File: config.mk
export PLATFORM = ihp-sg13g2
export DESIGN_NAME = alu_cmd_sequencer
export DESIGN_NICKNAME = d
export VERILOG_FILES = /design/src/rtl/alu_cmd_sequencer.sv
export SDC_FILE = /design/constraint.sdc
export NUM_CORES = 1
export LEC_CHECK = 0
export ABC_AREA = 1
export BUFFER_PORTS_ARGS = -buffer_cell sg13g2_buf_2
export CAP_MARGIN = 20
export CORE_MARGIN = 22
export CORE_UTILIZATION = 45
export CTS_CLUSTER_DIAMETER = 200
export DETAILED_ROUTE_END_ITERATION = 10
export PLACE_DENSITY = 0.75
export SETUP_SLACK_MARGIN = 0.4
export SYNTH_ARGS = -nofsm -noshare
export SYNTH_HDL_FRONTEND = slang
export SYNTH_SLANG_ARGS = --single-unit
File: constraint.sdc
create_clock -name clk -period 1.2 [get_ports clk]
set_clock_uncertainty 0.1 [all_clocks]
set_input_delay 0 -clock clk [delete_from_list [all_inputs] [get_ports clk]]
set_output_delay 0 -clock clk [all_outputs]
set_load 0.02 [all_outputs]
File: src/rtl/alu_cmd_sequencer.sv
// Buffers ALU commands in a DEPTH-entry FIFO, issues one opcode/operand per clock; ALU_SEQ_STATS_EN adds issue/drop counters.
// Latency: one cycle from push to alu_opcode/alu_a on an empty unpaused FIFO; NOOP bubbles on empty, pause and MULT/DIV hold.
// Backpressure: cmd_ready = !full from registered occupancy, no pass-through when full.
module alu_cmd_sequencer #(
    parameter int DEPTH      = 8,
    parameter int DW         = 16,
    parameter int MULDIV_LAT = 2
) (
    input  logic                       clk,
    input  logic                       rst,
    input  logic                       cmd_valid,
    output logic                       cmd_ready,
    input  logic [3:0]                 cmd_opcode,
    input  logic [DW-1:0]              cmd_operand,
    input  logic                       pause,
    output logic [3:0]                 alu_opcode,
    output logic [DW-1:0]              alu_a,
    output logic [$clog2(DEPTH+1)-1:0] level,
    output logic                       empty,
    output logic                       full,
    output logic                       illegal_drop
`ifdef ALU_SEQ_STATS_EN
    ,
    output logic [15:0]                issued_count,
    output logic [15:0]                dropped_count
`endif
);
    localparam int AW = $clog2(DEPTH);
    localparam int LW = $clog2(DEPTH + 1);
    localparam int HW = (MULDIV_LAT > 1) ? $clog2(MULDIV_LAT) : 1;
    localparam logic [HW-1:0] HOLD_LOAD = HW'(MULDIV_LAT - 1);

    typedef enum logic [1:0] {IDLE, ISSUE, HOLD} state_t;

    logic [DW+3:0]   mem [DEPTH];
    logic [AW-1:0]   wr_ptr_q, wr_ptr_d, rd_ptr_q, rd_ptr_d;
    logic [LW-1:0]   count_q, count_d;
    state_t          state_q, state_d;
    logic [HW-1:0]   hold_q, hold_d;
    logic [3:0]      opc_q, opc_d;
    logic [DW-1:0]   a_q, a_d;
    logic            drop_q, drop_d;
    logic            push, pop;
    logic [3:0]      head_op;
    logic [DW-1:0]   head_a;

    assign empty        = (count_q == '0);
    assign full         = (count_q == LW'(DEPTH));
    assign cmd_ready    = !full;
    assign level        = count_q;
    assign alu_opcode   = opc_q;
    assign alu_a        = a_q;
    assign illegal_drop = drop_q;
    assign push         = cmd_valid && !full;
    assign {head_op, head_a} = mem[rd_ptr_q];

    always_ff @(posedge clk) begin
        if (push) begin
            mem[wr_ptr_q] <= {cmd_opcode, cmd_operand};
        end
    end

    always_comb begin
        wr_ptr_d = push ? wr_ptr_q + AW'(1) : wr_ptr_q;
        rd_ptr_d = pop  ? rd_ptr_q + AW'(1) : rd_ptr_q;
        count_d  = count_q;
        case ({push, pop})
            2'b10:   count_d = count_q + LW'(1);
            2'b01:   count_d = count_q - LW'(1);
            default: count_d = count_q;
        endcase
    end

    // IDLE issues directly when data is present so a fresh push reaches the ALU one cycle later.
    always_comb begin
        state_d = state_q;
        hold_d  = hold_q;
        pop     = 1'b0;
        opc_d   = 4'b0000;
        a_d     = '0;
        drop_d  = 1'b0;
        case (state_q)
            IDLE, ISSUE: begin
                if (empty) begin
                    state_d = IDLE;
                end else if (pause) begin
                    state_d = ISSUE;
                end else begin
                    pop     = 1'b1;
                    state_d = ISSUE;
                    if (head_op <= 4'd9) begin
                        opc_d = head_op;
                        a_d   = head_a;
                        if ((head_op == 4'd4 || head_op == 4'd5) && MULDIV_LAT > 1) begin
                            hold_d  = HOLD_LOAD;
                            state_d = HOLD;
                        end
                    end else begin
                        drop_d = 1'b1;
                    end
                end
            end
            HOLD: begin
                hold_d = hold_q - HW'(1);
                if (hold_q <= HW'(1)) begin
                    state_d = empty ? IDLE : ISSUE;
                end
            end
            default: state_d = IDLE;
        endcase
    end

    always_ff @(posedge clk or negedge rst) begin
        if (!rst) begin
            wr_ptr_q <= '0;
            rd_ptr_q <= '0;
            count_q  <= '0;
            state_q  <= IDLE;
            hold_q   <= '0;
            opc_q    <= 4'b0000;
            a_q      <= '0;
            drop_q   <= 1'b0;
        end else begin
            wr_ptr_q <= wr_ptr_d;
            rd_ptr_q <= rd_ptr_d;
            count_q  <= count_d;
            state_q  <= state_d;
            hold_q   <= hold_d;
            opc_q    <= opc_d;
            a_q      <= a_d;
            drop_q   <= drop_d;
        end
    end

`ifdef ALU_SEQ_STATS_EN
    logic [15:0] issued_q, issued_d, dropped_q, dropped_d;

    always_comb begin
        issued_d  = issued_q;
        dropped_d = dropped_q;
        if (pop && !drop_d && issued_q != 16'hFFFF) begin
            issued_d = issued_q + 16'd1;
        end
        if (drop_d && dropped_q != 16'hFFFF) begin
            dropped_d = dropped_q + 16'd1;
        end
    end

    always_ff @(posedge clk or negedge rst) begin
        if (!rst) begin
            issued_q  <= '0;
            dropped_q <= '0;
        end else begin
            issued_q  <= issued_d;
            dropped_q <= dropped_d;
        end
    end

    assign issued_count  = issued_q;
    assign dropped_count = dropped_q;
`endif
endmodule

### Word-level counts from Yosys, hierarchy flattened

Memory sizes are Yosys's and may differ from the RTL's.
Index checks and enable logic that the tools add are counted.

| word-level totals | value |
|---|---|
| memories kept | 1 |
| ROM bits | 0 |
| bits in latches | 0 |
| register bits after elaboration | 33 |
| output and inout port bits | 28 |
| RAM bits | 160 |
| input port bits | 24 |

Memory list:

| memory | words | width | read ports | clocked after Yosys merged registers in | wr ports | line | text |
|---|---|---|---|---|---|---|---|
| mem | 8 | 20 | 1 | 0 | 1 | 35 | `logic [DW+3:0] mem [DEPTH];` |

| cells by class | value |
|---|---|
| equality and inequality tests | 7 |
| divide/modulo/power cells | 0 |
| mux-type cells | 24 |
| shifts and indexed selects | 0 |
| multiply operators | 0 |
| bitwise gates (word level) | 0 |
| add/sub/neg operators | 4 |
| reductions and logical operators | 7 |
| order comparisons | 1 |

Operators with widths:

| operator | count |
|---|---|
| $mux 16 | 4 |
| $mux 4 | 4 |
| $mux 1 | 10 |
| $eq 4x3->1 const B | 2 |
| $mux 2 | 4 |
| $pmux 4 s2 | 1 |
| $add 3x1->3 const B | 2 |
| $add 4x1->4 const B | 1 |
| $eq 2x1->1 const B | 2 |
| $eq 2x2->1 const B | 2 |
| $eq 4x4->1 const B | 1 |
| $le 4x4->1 const B | 1 |
| $logic_not 4->1 | 1 |
| $pmux 2 s2 | 1 |
| $sub 4x1->4 const B | 1 |
| $logic_not 2->1 | 1 |
| $reduce_bool 2->1 | 1 |
| $reduce_or 2->1 | 1 |
| $logic_and 1x1->1 | 1 |
| $logic_not 1->1 | 1 |
| $logic_or 1x1->1 | 1 |

### Logic depth before layout (Yosys ltp)

Gate-level depths: netlist of the first run.
An unclocked memory read counts as a cell.

| logic depth | value |
|---|---|
| depth after elaboration | 8 |
| gate-level depth with buffers | 11 |
| gate-level depth less buffers | 10 |

### Least setup slack after synthesis of the first run

Ideal clock, no wire load.

| path | value |
|---|---|
| kind | reg-to-reg |
| start | register count_q[0], in the netlist level[0] |
| end | memory mem[0][10] (netlist bit) |
| stages on the path, launching flop included | 8 |
| buffers on the path | 1 |
| data arrival time | 1.157 ns |
| clock period less this slack | 1.384 ns |
| data required time | 0.974 ns |
| setup time | 0.126 ns |
| path slack | -0.184 ns |
| cells stage by stage | dfrbpq_1 nor2_2 nand3_1 nand2_2 nor4_2 buf_8 nand2_2 o21ai_1 |

| on the way | value |
|---|---|
| longest elaborated chain between the ends | 5 |

RTL lines:

| element | line | text |
|---|---|---|
| from (decl) | 37 | `logic [LW-1:0] count_q, count_d;` |
| from (signal assigned) | 126 | `count_q <= count_d;` |
| $eq 4x4->1 | 48 | `assign full = (count_q == LW'(DEPTH));` |
| $logic_not 1->1 | - |  |
| via cmd_ready | 12 | `output logic cmd_ready,` |
| $logic_and 1x1->1 | 54 | `assign push = cmd_valid && !full;` |
| $mux 1 | 58 | `if (push) begin` |
| $mux 1 (implied by the code) | 59 | `mem[wr_ptr_q] <= {cmd_opcode, cmd_operand};` |
| to (decl) | 35 |  |

The timed path passes the listed nets, and every way through them passes these cells.

### Worst setup path in the final report of the first run

| path | value |
|---|---|
| start | register count_q[1], in the netlist level[1] |
| end | memory mem[7][16] (netlist bit) |

| on the way | value |
|---|---|
| longest elaborated chain between the ends | 5 |

RTL lines:

| element | line |
|---|---|
| $eq 4x4->1 | 48 |
| $logic_not 1->1 | 54 |
| $logic_and 1x1->1 | 54 |
| $mux 1 | 58 |
| $mux 1 (implied by the code) | 59 |

No other way between the ends.

==> metrics, run 1 <==
status finished with violations; failing checks negative hold slack, max-fanout violations, negative setup slack; Post-Syn Area between 0.015 and 0.02 sq mm; Critical Path Sink Type register; layout cell share with drive strength beyond 1 0.341; Diodes inserted 0; Yosys Warn Count 1; highest-delay cell along the critical path dfrbpq_2; global-route wire length before repair ~58000 microns; Min-Delay Path Class in2reg; drt via density approximately 6.7; Port Buffers 51; f_max between 600 and 700 MHz; Synth Instances ~950; MaxCap Viol Count 0; DIE AREA approximately 0.054 sq mm; Final setup viols between 150 and 200; NumNets Final 1373; headroom to the max-slew limit 0.892; worst path cell trace nor2_2 > nand3_1 > nand2_2 > nor3_2 > nand2_2 > buf_1 > buf_2 > buf_8 > o21ai_1; DRT Wirelength about 47000 microns; worst-path fanout max 8; row count about 50; worst skew pair latency around 0.38 ns; Hold WS -0.0552 ns; Register-to-Register Path Depth 9; worst slack, placed -0.118 ns; RD Place Congestion 0.516; WP buf/inv 3; WHS Endpoint rd_ptr_q[2]; total CTS buffers 49; Yosys cell types 27; fin crit share 1.24; Clk pin slew, worst setup/hold paths about 0.030 ns; register-to-register setup slack -0.29 ns; CTS root buffer buf_8; Critical R2R Launch level[1]; max-fanout violation count 1; Pwr Density between 1000 and 1500 mW/mm^2; DRC errors left 0; Worst R2R End mem[7][16]; commonest non-fill, non-tap cells in the layout 181 x o21ai_1, 166 x dfrbpq_1, 160 x tiehi; critical path type reg2reg; Clock Sinks between 150 and 200; CP startpoint kind register; CP arrival between 1.5 and 2 ns; core area around 0.035 sq mm; Leak Pwr around 970 nW; Hold Buf Count CTS 22; Seq/Total Area, Yosys 0.591; initial core utilization 0.457; TNS Setup -22.89 ns; commonest non-fill, non-tap cell in the layout o21ai_1; final setup margin -0.289 ns; cell area after placement 0.0188 sq mm; post-DR wirelength/cell about 35 microns; Req. time, crit path roughly 1.3 ns; vias about 9100; peak supply drop ~19 mV; maximum number of pins on one net before global-route repair 17; TritonCTS clock tree built; vias in the first global route about 8000; width of the die between 200 and 250 microns; Slew @ Worst Pin between 0.2 and 0.3 ns; initial DRC count roughly 800; Final min period between 1 and 1.5 ns; WHS Path Cells 6; Seq cells post-synth between 150 and 200; Crit path max-delay family simple AND/OR/NAND/NOR gates; initial antenna violation count 0; most used cell, CP nand2_2; htree depth 5; aggregate global-route resource usage 0.0942; Final Hold Vio Count 6; RSZ-0062 raised after global routing yes; Non-Filler Instances between 1000 and 1500; Routed Antenna Nets 0; post-route design area approximately 0.024 sq mm; GRT Residual Overflow 0; Ports 52; DRT Pass-1 Iters 5; DIE HEIGHT approximately 230 microns; Slowest Stage Delay on Critical Path ~0.20 ns; min-delay src pause; DP Wirelength 24300 microns; Placed Cells about 1200; worst-case clock buffer depth 3; Tap Cells 0; syn_area_per_cell about 17 sq um; area delta synth->final 50.1%; final slew viol count 0
routing by layer:
metal   track usage  routed length, microns  vias to the layer above
Metal2        0.249                   23300                     4354
Metal3        0.137                   17700                      726
Metal4      0.00422                    5650                       25
Metal1            -                       -                     3970
Metal5            0                     188                        -
tightest hold or removal path, stage by stage:
cell and delay [ns]:
buf_2 0.06, nor2_1 0.06, nand2_2 0.07, buf_8 0.09, nor2_2 0.05, xnor2_1 0.07
cells by family after synthesis:
family                    Yosys count  share of synthesized area
buffers and inverters             120                     0.0617
DFF                               192                      0.591
other                               1                   0.000456
xor gates and xnor gates            6                    0.00548
and+or+nand+nor                   368                      0.192
AOI/OAI and AO/OA                 258                      0.149
cells in the mapped netlist, drive strengths merged:
cell	count	area, sq um
nand3	79	717
inv	53	298
tiehi	1	7.26
dfrbpq	192	9410
a22oi	13	141
nand2b	39	354
a21oi	64	586
o21ai	181	1640
nor4	1	21.8
nor2b	6	58.1
nor3	3	41.7
xor2	1	14.5
xnor2	5	72.6
buf	67	684
nor2	12	98.0
nand4	4	43.5
nand3b	1	12.7
nand2	223	1710
registers in the layout, indices dropped and copies added (netlist names):
| signal | cells |
|---|---|
| alu_opcode | 4 |
| state_q | 1 |
| rd_ptr_q | 3 |
| illegal_drop | 1 |
| level | 4 |
| wr_ptr_q | 3 |
| alu_a | 16 |
| mem | 160 |
report_power, final:
| part | switching (mW) | internal [mW] |
|---|---|---|
| Combinational | 6.13 | 5.85 |
| Clock | 2.08 | 3.99 |
| Sequential | 1.38 | 12.6 |
how the worst max path moves through the flow:
stage	end	from	slack (ns)	depth (start not counted)
after CTS	alu_a[15]	rd_ptr_q[1]	-0.005	9
after floorplan	mem[0][10]	level[0]	-0.14	7
after global routing	mem[7][16]	level[1]	-0.32	9
after detailed placement	mem[2][17]	level[1]	-0.12	8
final	mem[7][16]	level[1]	-0.29	9
after global placement	alu_a[3]	rd_ptr_q[0]	-0.08	7
metrics by stage:
step,hold WS [ns],utilization,total power [mW]
3_3_place_gp,0.0701,0.542,21.2
3_5_place_dp,0.0748,0.542,21.5
2_1_floorplan,-0.00733,-,19.0
6_report,-0.0552,0.686,32.0
5_1_grt,-0.0726,0.686,33.1
4_1_cts,-0.154,0.658,29.5
timing repair:
action	in CTS	in global routing
endpoints found under the setup margin	203	217
gates resized for setup	219	104
cloned	0	0
pin swaps	17	32
setup buffers	31	18
endpoints found under the hold margin	198	9
layout make-up:
type                       instances  area, sq um
tie                              160         1160
multi-input combinational        632         6100
clock buffer                      52         1530
fill                            1301        10900
inverter                          53          325
timing repair buffer             261         5300
sequential                       192         9450
No activity file was read; power rests on OpenSTA's default activity.
==> inputs of run 2 (changes only) <==
--- a/config.mk
+++ b/config.mk
@@ -8,7 +8,7 @@
 export ABC_AREA = 1
 export BUFFER_PORTS_ARGS = -buffer_cell sg13g2_buf_2
 export CAP_MARGIN = 20
-export CORE_MARGIN = 22
+export CORE_MARGIN = 20
 export CORE_UTILIZATION = 45
 export CTS_CLUSTER_DIAMETER = 200
 export DETAILED_ROUTE_END_ITERATION = 10
==> run 2 against run 1 <==
  * The run still ends with negative hold slack, max-fanout violations, negative setup slack unresolved
  * Sequential power barely moved
  * Critical path depth up 2
  * Clock power about the same
  * Count of clock-buffer cells in the layout rose by 1
  * Cell area down 0.80%
  * Global-route usage fell by 0.38 points
  * Via count down 4.2%
  * Critical path type unchanged
  * Critical endpoint is now level[2]
  * Largest power group unchanged
==> metrics, run 2 (same netlist as run 1, synthesis figures left out) <==
area delta synth->final 48.9%; worst-case clock buffer depth 3 (unchanged); Diodes inserted 0 (unchanged); htree depth 5 (unchanged); Placed Cells 1236 (+0.73%); highest-delay cell along the critical path dfrbpq_2; worst skew pair latency 0.38 ns (about the same); DRC errors left 0 (unchanged); post-DR wirelength/cell 32.5 microns (-6.3%); MaxCap Viol Count 0 (unchanged); CP arrival 1.54 ns (-0.06 ns); Metal3 GRT Util 0.137 (+0.000503); RD Place Congestion 0.458 (-11%); Final Core Density 0.681 (-0.00548); Critical Path Sink Type register; Top Usage Layer GRT Metal2; Largest register FFs 160 (unchanged); initial core utilization 0.457 (unchanged); max-fanout violation count 1 (unchanged); final slew viol count 0 (unchanged); commonest non-fill, non-tap cell in the layout o21ai_1; critical path type reg2reg; WHS Endpoint level[0]; peak supply drop 80.6 mV (+330%); worst-path fanout max 4 (-4); Ports 52 (unchanged); GR Util Metal2 0.234 (-0.0145); Leak Pwr 971 nW (-0.21%); vias in the first global route 7717 (-4.0%); layout cell share with drive strength beyond 1 0.318 (-0.0227); TNS Setup -15.78 ns (+7.10 ns); TritonCTS clock tree built; Non-Filler Instances 1374 (+1.8%); register-to-register setup slack -0.19 ns (+0.10 ns); Slowest Stage Delay on Critical Path 0.19 ns (about the same); aggregate global-route resource usage 0.0904 (-0.00377); global-route wire length before repair 54000 microns (-7.6%); f_max 722 MHz (+7.5%); Register-to-Register Path Depth 11 (+2); Min-Delay Path Class in2reg; DIE AREA 0.0520 sq mm (-3.4%); worst slack, placed -0.0790 ns (+0.0392 ns); initial DRC count 809 (+1.4%); Port Buffers 51 (unchanged); final setup margin -0.185 ns (+0.104 ns); Clock Sinks 192 (unchanged); most used cell, CP nand3_1; DIE HEIGHT 228 microns (-1.7%); Req. time, crit path 1.35 ns (+0.03 ns); Tap Cells 0 (unchanged); CTS root buffer buf_8; worst path cell trace nor2_2 > nand3_1 > buf_1 > buf_1 > buf_2 > buf_2 > nand3_1 > nand2_2 > nand3_1 > nand2_1 > nand2_1; total CTS buffers 49 (unchanged); Worst R2R End level[2]; headroom to the max-slew limit 0.888 (-0.00379); initial antenna violation count 0 (unchanged); NumNets Final 1396 (+1.7%); Pwr Density 1320 mW/mm^2 (-1.4%); WP buf/inv 4 (+1); row count 49 (unchanged); DP Wirelength 23800 microns (-1.9%); DRT Wirelength 44700 microns (-4.7%); fin crit share 1.15 (-0.0864); Final min period 1.39 ns (-0.104 ns); status finished with violations; Critical R2R Launch level[0]; vias 8693 (-4.2%); Clk pin slew, worst setup/hold paths 0.03 ns (about the same); Final Hold Vio Count 5 (-1); Metal4 usage 0.000935 (-0.00328); Crit path max-delay family simple AND/OR/NAND/NOR gates; Final setup viols 189 (unchanged); commonest non-fill, non-tap cells in the layout 181 x o21ai_1, 177 x dfrbpq_1, 160 x tiehi; drt via density 6.33 (-5.9%); min-delay src pause; WHS Path Cells 6 (unchanged); GRT Residual Overflow 0 (unchanged); Slew @ Worst Pin 0.281 ns (+0.00951 ns); RSZ-0062 raised after global routing yes; CP startpoint kind register; Hold WS -0.0918 ns (-0.0366 ns); core area 0.0348 sq mm (unchanged); DRT Pass-1 Iters 5 (unchanged); failing checks negative hold slack, max-fanout violations, negative setup slack; Biggest register mem; maximum number of pins on one net before global-route repair 17 (unchanged); Routed Antenna Nets 0 (unchanged); width of the die 228 microns (-1.7%)
-- run 2: cell count changes in the layout (fill, tap and decap cells not counted), sizes merged --
cell  delta
buf     +24
-- run 2: timing repair --
| action | in CTS | in global routing |
|---|---|---|
| hold buffers | 21 | 1 |
| cloned | 0 | 0 |
| gates resized for setup | 130 | 151 |
| pin swaps | 18 | 15 |
| setup buffers | 41 | 22 |
| hold endpoints to repair | 202 | 19 |
| endpoints found under the setup margin | 200 | 210 |
-- run 2: worst max path at each step --
| stage | start | slack, ns | to | cells after the start |
|---|---|---|---|---|
| 2_1_floorplan | level[0] | -0.14 | mem[0][10] | 7 |
| 3_3_place_gp | level[1] | -0.06 | mem[7][8] | 7 |
| 3_5_place_dp | rd_ptr_q[0] | -0.08 | alu_a[4] | 9 |
| 4_1_cts | level[0] | -0.02 | mem[2][18] | 8 |
| 5_1_grt | level[0] | -0.25 | level[2] | 10 |
| 6_report | level[0] | -0.19 | level[2] | 11 |
-- run 2: worst reg2reg max path, stage delays in order, from the launching register on --
cell and delay [ns]:
dfrbpq_2 0.19, nor2_2 0.12, nand3_1 0.16, buf_1 0.12, buf_1 0.08, buf_2 0.09
buf_2 0.08, nand3_1 0.06, nand2_2 0.09, nand3_1 0.06, nand2_1 0.07, nand2_1 0.05
-- run 2: per-layer routing --
| metal | part of all wire | wire [microns] |
|---|---|---|
| Metal2 | 0.51 | 22800 |
| Metal4 | 0.099 | 4410 |
| Metal5 | 0.0020 | 91 |
| Metal3 | 0.39 | 17300 |
-- run 2: final cells by class --
type / instances / area, sq um
sequential: 192 / 9430
inverter: 53 / 310
timing repair buffer: 284 / 5160
tie: 160 / 1160
fill: 1318 / 11100
clock buffer: 53 / 1530
multi-input combinational: 632 / 6070
-- run 2: power by group --
part / internal [mW] / total (mW) / switching [mW]
logic: 5.52 / 11.4 / 5.90
registers: 12.6 / 13.8 / 1.27
clock network: 4.00 / 6.05 / 2.06
-- run 2: per-stage QoR --
stage	cell area, sq um	hold slack [ns]	total power, mW
detailed placement	18900	0.0740	21.6
global placement	18900	0.0704	21.3
finish	23700	-0.0918	31.3
floorplan	17800	-0.00733	19.0
CTS	22300	-0.143	28.9
global route	23700	-0.101	32.4
==> inputs of run 3 (changes only) <==
--- a/config.mk
+++ b/config.mk
@@ -8,10 +8,13 @@
 export ABC_AREA = 1
 export BUFFER_PORTS_ARGS = -buffer_cell sg13g2_buf_2
 export CAP_MARGIN = 20
+export CORE_ASPECT_RATIO = 1.5
 export CORE_MARGIN = 20
 export CORE_UTILIZATION = 45
+export CTS_BUF_LIST = sg13g2_buf_4 sg13g2_buf_8
 export CTS_CLUSTER_DIAMETER = 200
 export DETAILED_ROUTE_END_ITERATION = 10
+export GPL_TIMING_DRIVEN = 0
 export PLACE_DENSITY = 0.75
 export SETUP_SLACK_MARGIN = 0.4
 export SYNTH_ARGS = -nofsm -noshare
==> run 3 against run 2 <==
  * The run still ends with negative hold slack, max-fanout violations, negative setup slack unresolved
  * Setup slack lost 0.26 ns
  * Via count grew 17%
  * Maximum frequency shrank 16%
  * Routed wire length grew 31%
  * Die area grew 0.60%
  * Utilization grew 4.6 points
  * Register-to-register slack lost 0.26 ns
  * Critical path type unchanged
  * Clock power shrank 17%
  * Total power grew 9.9%
  * Worst hold slack gained 0.027 ns
  * Global-route usage grew 3.6 points
==> metrics, run 3 (same netlist as run 1, synthesis figures left out) <==
status finished with violations; failing checks negative hold slack, max-fanout violations, negative setup slack; NumNets Final 1461 (+4.7%); headroom to the max-slew limit 0.858 (-0.0302); global-route wire length before repair 71400 microns (+32%); row count 60 (+22%); CP startpoint kind register; worst skew pair latency 0.32 ns (-0.06 ns); initial DRC count 1190 (+47%); Filler cells 1248 (-5.3%); Final setup viols 191 (+1.1%); Placed Cells 1223 (-1.1%); vias in the first global route 8873 (+15%); Biggest register mem; core area 0.0347 sq mm (about the same); critical path type reg2reg; Req. time, crit path 1.26 ns (-0.09 ns); final setup margin -0.449 ns (-0.264 ns); initial antenna violation count 0 (unchanged); Slew @ Worst Pin 0.357 ns (+0.0758 ns); commonest non-fill, non-tap cell in the layout dfrbpq_1; MaxCap Viol Count 0 (unchanged); Slowest Stage Delay on Critical Path 0.20 ns (about the same); DRT Pass-1 Iters 5 (unchanged); Critical Path Sink Type register; Diodes inserted 0 (unchanged); f_max 606 MHz (-16%); sequential cell area 0.00942 sq mm (-0.17%); DRC errors left 0 (unchanged); worst-path fanout max 8 (+4); Metal3 WL 19900 microns (+15%); worst slack, placed -1.04 ns (-0.960 ns); Non-Filler Instances 1438 (+4.7%); width of the die 193 microns (-15%); htree depth 5 (unchanged); vias 10100 (+17%); Largest register FFs 160 (unchanged); aggregate global-route resource usage 0.126 (+0.0358); maximum number of pins on one net before global-route repair 17 (unchanged); Hold WS -0.0647 ns (+0.0271 ns); post-DR wirelength/cell 40.6 microns (+25%); Hold Buf Count CTS 21 (unchanged); worst path cell trace nor2_2 > buf_1 > nand2_2 > nor2b_2 > nor2b_2 > buf_1 > buf_2 > buf_1 > nand4_1 > buf_2 > buf_8 > buf_16 > buf_16 > o21ai_1; Pwr Density 1360 mW/mm^2 (+3.1%); Final min period 1.65 ns (+0.264 ns); Clock Sinks 192 (unchanged); DIE AREA 0.0523 sq mm (+0.60%); initial core utilization 0.458 (about the same); Tap Cells 0 (unchanged); TritonCTS clock tree built; CP arrival 1.71 ns (+0.17 ns); Ports 52 (unchanged); most used cell, CP buf_1; WL Metal2 26700 microns (+17%); worst-case clock buffer depth 3 (unchanged); RD Place Congestion 0.482 (+5.1%); total CTS buffers 49 (unchanged); area of the multi-input gates 0.00605 sq mm (-0.33%); max-fanout violation count 1 (unchanged); layout cell share with drive strength beyond 1 0.338 (+0.0199); fin crit share 1.37 (+0.220); TNS Setup -54.11 ns (-38.33 ns); commonest non-fill, non-tap cells in the layout 186 x dfrbpq_1, 181 x o21ai_1, 160 x tiehi; highest-delay cell along the critical path dfrbpq_2; DRT Wirelength 58400 microns (+31%); RSZ-0062 raised after global routing yes; area delta synth->final 58.6%; WL Metal4 11600 microns (+160%); CTS root buffer buf_8; final slew viol count 0 (unchanged); cell area after placement 0.0188 sq mm (-0.75%); DIE HEIGHT 270 microns (+19%); post-route design area 0.0252 sq mm (+6.6%); GRT Residual Overflow 0 (unchanged); peak supply drop 25.0 mV (-69%); Leak Pwr 905 nW (-6.7%); Port Buffers 51 (unchanged); Min-Delay Path Class in2reg; DP Wirelength 29700 microns (+24%); drt via density 7.05 (+11%); Final Hold Vio Count 3 (-2); Final Power 34.4 mW (+9.9%); Routed Antenna Nets 0 (unchanged); Clk pin slew, worst setup/hold paths 0.03 ns (about the same)
run 3: cell count changes in the layout (fill, tap and decap cells not counted), moves of 2 or more:
cell	previous run	this run
buf_16	55	71
buf_2	69	83
buf_4	9	12
buf_8	108	137
dfrbpq_1	177	186
dfrbpq_2	15	6
inv_1	47	49
inv_2	3	1
inv_4	3	6
nand2_1	89	92
nand2_2	134	131
run 3: stage by stage:
step           utilization  hold WS [ns]
2_1_floorplan            -      -0.00733
3_3_place_gp         0.526        0.0691
3_5_place_dp         0.540        0.0724
4_1_cts              0.683       -0.0883
5_1_grt              0.726       -0.0951
6_report             0.726       -0.0647
run 3: what timing repair did:
action | 4_1_cts | 5_1_grt
cloned | 0 | 0
setup buffers | 102 | 40
resized for setup | 308 | 138
setup endpoints to repair | 195 | 199
endpoints found under the hold margin | 173 | 5
pin swaps | 47 | 35
run 3: final timing paths:
check | startpoint | endpoint | slack [ns] | cells past startpoint
max | level[1] | mem[2][11] | -0.45 | 14
min | pause | rd_ptr_q[0] | -0.06 | 4
max reg2reg | level[1] | mem[2][11] | -0.45 | 14
min reg2reg | mem[5][18] | mem[5][18] | 0.18 | 2
max in group asynchronous | rst | alu_opcode[2] | 0.59 | 4
min in group asynchronous | rst | wr_ptr_q[2] | 0.10 | 3
run 3: cell type report:
type	instances	share of cell area
clock buffer	49	0.0458
inverter	53	0.0128
timing repair buffer	282	0.208
tie	160	0.0460
buffer	67	0.0738
clock inverter	3	0.000647
multi-input combinational	632	0.240
sequential	192	0.373
run 3: where the power goes:
part | internal (mW) | switching (mW)
Sequential | 12.5 | 1.21
Combinational | 7.84 | 7.77
Clock | 3.00 | 2.04
Total | 23.4 | 11.0
run 3: worst max-delay path, delay by kind of cell, from the launching register on:
kind / cells / cell delay [ns]
buf+inv: 8 / 0.72
simple gates: 5 / 0.32
flops: 1 / 0.20
compound gates: 1 / 0.15
run 3: per-layer routing:
metal,GRT usage,part of all wire,vias to the layer above
Metal1,-,-,4142
Metal2,0.327,0.46,4797
Metal3,0.161,0.34,1163
Metal4,0.0365,0.20,41
Metal5,0.000613,0.0041,-
